**src/rtl/fetch_queue.sv**
```systemverilog
// Instruction queue between fetch and decode: circular buffer of {inst, pc}
// with valid/ready output, skid-based fetch stall, one-cycle kill flush.
module fetch_queue #(
    parameter int DEPTH = 4,
    parameter int XLEN  = 32,
    parameter int SKID  = 1
) (
    input  logic                         clk,
    input  logic                         reset,
    input  logic                         kill,
    input  logic                         in_valid,
    input  logic [XLEN-1:0]              in_inst,
    input  logic [XLEN-1:0]              in_pc,
    output logic                         stall_fetch,
    output logic                         out_valid,
    output logic [XLEN-1:0]              out_inst,
    output logic [XLEN-1:0]              out_pc,
    input  logic                         out_ready,
    output logic [$clog2(DEPTH+1)-1:0]   count,
    output logic                         overflow
);

    localparam int PW = $clog2(DEPTH);
    localparam int CW = $clog2(DEPTH+1);

    generate
        if (DEPTH < 2 || (DEPTH & (DEPTH - 1)) != 0)
            $error("fetch_queue: DEPTH must be a power of two >= 2");
        if (SKID < 1 || SKID >= DEPTH)
            $error("fetch_queue: SKID must satisfy 1 <= SKID < DEPTH");
    endgenerate

    logic [XLEN-1:0] r_inst [DEPTH];
    logic [XLEN-1:0] r_pc   [DEPTH];
    logic [PW-1:0]   r_head;
    logic [PW-1:0]   r_tail;
    logic [CW-1:0]   r_count;
    logic            r_overflow;

    logic w_full;
    logic w_empty;
    logic w_push;
    logic w_pop;
    logic w_drop;

    assign w_full  = (r_count == CW'(DEPTH));
    assign w_empty = (r_count == '0);
    assign w_pop   = !w_empty && out_ready && !kill;
    assign w_push  = in_valid && (!w_full || w_pop) && !kill;
    assign w_drop  = in_valid && w_full && !w_pop && !kill;

    // Storage is not reset; only pointers and count define occupancy.
    always_ff @(posedge clk) begin
        if (w_push) begin
            r_inst[r_tail] <= in_inst;
            r_pc[r_tail]   <= in_pc;
        end
    end

    always_ff @(posedge clk or posedge reset) begin
        if (reset) begin
            r_head  <= '0;
            r_tail  <= '0;
            r_count <= '0;
        end else if (kill) begin
            r_head  <= '0;
            r_tail  <= '0;
            r_count <= '0;
        end else begin
            if (w_push)
                r_tail <= r_tail + PW'(1);
            if (w_pop)
                r_head <= r_head + PW'(1);
            unique case ({w_push, w_pop})
                2'b10:   r_count <= r_count + CW'(1);
                2'b01:   r_count <= r_count - CW'(1);
                default: r_count <= r_count;
            endcase
        end
    end

    always_ff @(posedge clk or posedge reset) begin
        if (reset)
            r_overflow <= 1'b0;
        else if (w_drop)
            r_overflow <= 1'b1;
    end

    // Outputs depend on registered state only.
    always_comb begin
        out_valid   = !w_empty;
        out_inst    = '0;
        out_pc      = '0;
        if (!w_empty) begin
            out_inst = r_inst[r_head];
            out_pc   = r_pc[r_head];
        end
        stall_fetch = (r_count >= CW'(DEPTH - SKID));
        count       = r_count;
        overflow    = r_overflow;
    end

endmodule
```
**config.mk**
```make
export PLATFORM = asap7
export DESIGN_NAME = fetch_queue
export DESIGN_NICKNAME = d
export VERILOG_FILES = /design/src/rtl/fetch_queue.sv
export SDC_FILE = /design/constraint.sdc
export NUM_CORES = 1
export LEC_CHECK = 0
export ABC_AREA = 1
export ABC_CLOCK_PERIOD_IN_PS = 660
export BUFFER_PORTS_ARGS = -buffer_cell BUFx2_ASAP7_75t_R
export CORE_MARGIN = 1
export CORE_UTILIZATION = 33
export CORNER = WC
export CTS_BUF_LIST = BUFx8_ASAP7_75t_R BUFx16f_ASAP7_75t_R
export DETAILED_ROUTE_END_ITERATION = 8
export GPL_TIMING_DRIVEN = 0
export MAX_ROUTING_LAYER = M5
export PLACE_DENSITY = 0.5
export SLEW_MARGIN = 20
export SYNTH_ARGS = -nofsm -noshare
export SYNTH_HDL_FRONTEND = slang
export SYNTH_SLANG_ARGS = --single-unit
```
**constraint.sdc**
```tcl
# times in ps, capacitances in fF
create_clock -name clk -period 660 [get_ports clk]
set_clock_uncertainty 5 [all_clocks]
set_input_delay 165 -clock clk [delete_from_list [all_inputs] [get_ports clk]]
set_output_delay 165 -clock clk [all_outputs]
set_load 2 [all_outputs]
```
# --- After elaboration in Yosys (flattened, before gate mapping) ---
# Memory sizes are Yosys's and may differ from the RTL's.
# Index checks and enable logic that the tools add are counted.
# W data, S select, Z words.
totals:
  regBits: 8
  ramBits: 256
  input_bits: 69
  output_inout_bits: 70
  wordCells: 40
  n_memories: 2
mem_list:
  columns: ["memory", "depth", "width", "rd", "rd_clocked_by_memory_dff", "write_ports", "line", "rtl"]
  rows:
  - ["r_inst", 4, 32, 1, 0, 1, "33", "logic [XLEN-1:0] r_inst [DEPTH];"]
  - ["r_pc", 4, 32, 1, 0, 1, "34", "logic [XLEN-1:0] r_pc [DEPTH];"]
op_classes:
  n_addsub: 4
  n_lt_le_gt_ge: 1
  eq_ne: 3
  n_mux: 10
  n_reduce_logical: 16
ops:
  columns: ["op", "n"]
  rows:
  - ["$mux W32", 2]
  - ["$mux W2", 4]
  - ["$logic_and A1 B1 Y1", 7]
  - ["$pmux W3 S2", 1]
  - ["$add A2 B1 Y2 const B", 2]
  - ["$logic_not A1 Y1", 4]
  - ["$reduce_bool A2 Y1", 2]
  - ["$add A3 B1 Y3 const B", 1]
  - ["$eq A3 B3 Y1 const B", 1]
  - ["$ge A3 B2 Y1 const B", 1]
  - ["$logic_not A3 Y1", 1]
  - ["$mux W3", 1]
  - ["$reduce_bool A3 Y1", 1]
  - ["$sub A3 B1 Y3 const B", 1]
  - ["$eq A2 B1 Y1 const B", 1]
  - ["$eq A2 B2 Y1 const B", 1]
  - ["$mux W1", 2]
  - ["$logic_or A1 B1 Y1", 1]

# --- Longest topological paths before layout ---
logic_depth:
  ltp_word: 10
  ltp_mapped: 9
  mapped_depth_nobuf: 8

# --- Worst setup path before layout ---
# Ideal clock, no wire load.
synth_path:
  path_kind: "register -> output"
  from: "reg r_count[0] (netlist: count[0])"
  to: "out out_inst[0]"
  arrival_time_ps: 375.3
  t_required_ps: 490.0
  path_slack_ps: 114.7
  path_stages_with_launch: 7
  cell_sequence: "DFFASRHQNx1 > NAND2x2 > INVx1 > NAND2x1 > INVx2 > BUFx2 > AOI21x1"
synth_via:
  elab_chain_cells: 2
synth_lines:
  columns: ["element", "line", "rtl"]
  rows:
  - ["start, declared", "37", "logic [CW-1:0] r_count;"]
  - ["start signal, assigned", "75", "2'b10: r_count <= r_count + CW'(1);"]
  - ["start signal, assigned", "76", "2'b01: r_count <= r_count - CW'(1);"]
  - ["start signal, assigned", "77", "default: r_count <= r_count;"]
  - ["$logic_not A3 Y1", "47", "assign w_empty = (r_count == '0);"]
  - ["$mux W32", "94", "if (!w_empty) begin"]
  - ["end, declared", "16", "output logic [XLEN-1:0] out_inst,"]
# Every way passes these cells.

# --- Worst setup path after layout ---
layout_path:
  from: "reg r_head[1]"
  to: "out out_inst[28]"
layout_via:
  elab_chain_cells: 2
layout_lines:
  columns: ["element", "line", "rtl"]
  rows:
  - ["start, declared", "35", "logic [PW-1:0] r_head;"]
  - ["start signal, assigned", "73", "r_head <= r_head + PW'(1);"]
  - ["$mem_v2 Z4 W32", null, null]
  - ["$mux W32", "94", null]
# Every way passes these cells.

==> results.py <==
metrics = {
    "run_status": {
        "status": "completed",
    },
    "yosys": {
        "ys.flop_type": "DFFHQNx1",
        "postSynthAreaPerCell_um2": 0.1367,
        "yosys-top-cells-area": "DFFHQNx1 43%, AO21x1 22%, NOR2x1 13%",
        "synth_top_area_share_pct": 43.29,
        "synth_top_area_cell": "DFFHQNx1",
        "synth_seq_cells": 264,
        "netlist_area_um2": 172.4,
        "syn_inst": 1261,
        "yosys_warnings": 1,
        "seq_area_frac_synth_pct": 45.05,
        "async_reset_ff_share_pct": 3.030,
        "synth_cell_types": 25,
    },
    "floorplanning": {
        "io_pins": 139,
        "dieArea_um2": 617.9,
        "chipWidth_um": 24.86,
        "coreArea_um2": 516.8,
        "rows": 84,
        "initial_core_util_pct": 33.36,
        "dieHeight_um": 24.86,
    },
    "clock_tree": {
        "cts_tree": "done",
        "cts_buffer_depth": 3,
        "cts.sinks": 264,
        "clk_pin_slew_ps": 21,
        "hold_buffers": 0,
        "cts_root_buf": "BUFx8",
        "htreeDepth": 1,
        "insertion_delay_ps": 120,
        "cts_made_buffers": 17,
    },
    "power": {
        "irDropWorstVdd_mv": 2.378,
        "leakage_uw": 2.600,
        "p_seq_share_pct": 40.7,
        "p_per_area_nw_per_um2": 8981,
        "p_comb_share_pct": 44.0,
        "power_switching_uw": 582.5,
        "total_power_uw": 1778,
        "p_int_uw": 1193,
        "p_sw_share_pct": 32.76,
        "power_frac_clock_pct": 15.3,
    },
    "sta": {
        "max_freq_mhz": 1548,
        "tightest_slew_ps": 115.4,
        "final.min_clock_period_ps": 645.9,
        "drv_slew": 0,
        "finalSetupViolations": 0,
        "fin_ws_ps": 14.09,
        "fin_setup_tns_ps": 0,
        "rsz0062_at_grt": "true",
        "slew_headroom_pct": 63.94,
        "fin_crit_sh_pct": 97.87,
        "hold_viol": 0,
    },
    "finish": {
        "area_delta_synth_final_pct": 14.83,
        "final_cell_mix": "432 x AO21x1, 263 x NOR2x1, 256 x DFFHQNx1",
        "layout-drive-gt1-share_pct": 26.81,
        "final_core_util_pct": 38.31,
        "fin_area_um2": 198.0,
        "nFillCells": 2527,
        "antenna_cells": 0,
        "mostFrequentLayoutCell": "AO21x1",
        "final_net_count": 1512,
    },
    "critical_path": {
        "path_class": "reg2out",
        "critPathTopFamily": "buffers and inverters",
        "worst-path-buf-inv": 3,
        "cp_max_fo": 10,
        "cp-start-kind": "flip-flop",
        "worst-r2r-cell-count": 9,
        "cp_common_cell": "AO21x1",
        "cpPeakStageDelay_ps": 115,
        "cp_cell_sequence": "BUFx6f, BUFx2, AO21x1, AO21x1, AOI21x1, BUFx3",
        "end_kind": "output pin",
        "slowest_stage": "DFFASRHQNx1",
        "critPathArrivalTime_ps": 476,
        "worstReg2RegEnd": "r_pc[0][11]",
        "reg2reg_slack_ps": 135,
        "worstPathRequired_ps": 490,
        "r2r-start": "count[0]",
    },
    "global_route": {
        "grt_pass1_wl_mm": 6.416,
        "grtUsageTotal_pct": 10.82,
        "grt_pass1_vias": 11070,
        "overflow": 0,
        "grt_max_degree": 23,
    },
    "route": {
        "wl_mm": 4.355,
        "avgViaCountPerCell": 7.250,
        "drtIter0Drc": 180,
        "wire_per_inst_um": 2.690,
        "route.detailed.drc": 0,
        "antenna_left": 0,
        "drt_pre_antenna_iters": 4,
        "num_vias": 11740,
    },
    "placed_design": {
        "gp_congestion": 0.5878,
        "numPortBuffers": 138,
        "dpl-instance-area_um2": 187.7,
        "detailedPlace.worstSlack_ps": 21.79,
        "post-dp-hpwl_mm": 2.939,
    },
    "min_path": {
        "hold_path.class": "in2async",
    },
    "flow_run": {
        "cap_viol_max_count": 0,
    },
}
-- power groups by stage --
stage,clock (uW),combinational (uW),sequential (uW)
floorplan,0,562,727
global placement,0,724,736
detailed placement,0,724,736
CTS,277,750,724
global route,288,828,732
finish,271,783,724
-- cell type report --
cell class                      instances  area, um^2  share of cell area, %
Clock inverter                          7      0.4811                 0.2430
Clock buffer                           20       5.540                  2.798
Tie cell                                8      0.3499                 0.1767
Tap cell                              168       4.899                  2.474
Inverter                               15      0.7873                 0.3976
Sequential cell                       264       77.68                  39.23
Timing Repair Buffer                  156       11.97                  6.046
Buffer                                105       15.73                  7.946
Multi-Input combinational cell        876       80.55                  40.68
-- timing repair --
action / CTS / global route
endpoints found under the setup margin: 64 / 61
pin swaps: 2 / 2
setup buffers: 7 / 8
gates cloned: 0 / 3
gates resized for setup: 51 / 61
-- sequential cells by signal, indices dropped and copies added, names as in the netlist --
name	count
r_head	2
r_pc	128
r_inst	128
r_tail	2
overflow	1
count	3
-- metrics by stage --
| stage | hold WS (ps) | cells |
|---|---|---|
| global route | 62.98 | 1619 |
| global placement | 82.90 | 1574 |
| CTS | 61.50 | 1608 |
| finish | 64.73 | 1619 |
| detailed placement | 80.03 | 1574 |
| floorplan | 73.05 | 1268 |
-- cell usage after synthesis, types with 3 or more instances --
cell type and count:
AND2x2 4, AO21x1 432, AO21x2 84, AOI21x1 68, BUFx12f 27, BUFx2 48
BUFx3 24, BUFx6f 4, DFFASRHQNx1 8, DFFHQNx1 256, INVx1 13, NAND2x1 9
NAND2x2 3, NOR2x1 263, OAI21x1 5
-- worst max-delay path by stage --
| stage | start | to | slack, ps | depth (start not counted) |
|---|---|---|---|---|
| floorplan | count[0] | out_inst[0] | 115 | 6 |
| global placement | count[0] | out_inst[14] | 18 | 7 |
| detailed placement | count[0] | out_inst[13] | 22 | 7 |
| CTS | r_head[0] | out_pc[19] | -0.7 | 7 |
| global route | r_head[0] | out_inst[13] | -5 | 7 |
| finish | r_head[1] | out_inst[28] | 14 | 6 |
-- cell families (layout without fill, tap and decap cells) --
group | Yosys count | in the layout | share of synthesized area, %
compound gates | 592 | 592 | 32.05
simple gates | 283 | 283 | 14.54
flops | 264 | 264 | 45.05
buf+inv | 120 | 303 | 8.236
other cells | 1 | 8 | 0.02537
xor+xnor | 1 | 1 | 0.09302
-- per-layer routing --
layer | vias to the layer above | GRT usage [%] | wire [um]
M7 | - | - | 0
M6 | 0 | - | 0
M5 | 0 | 1.603 | 108
M4 | 102 | 1.437 | 260
M3 | 482 | 16.55 | 2049
M2 | 6533 | 20.75 | 1936
M1 | 4620 | - | -
(Power assumes the default switching activity.)
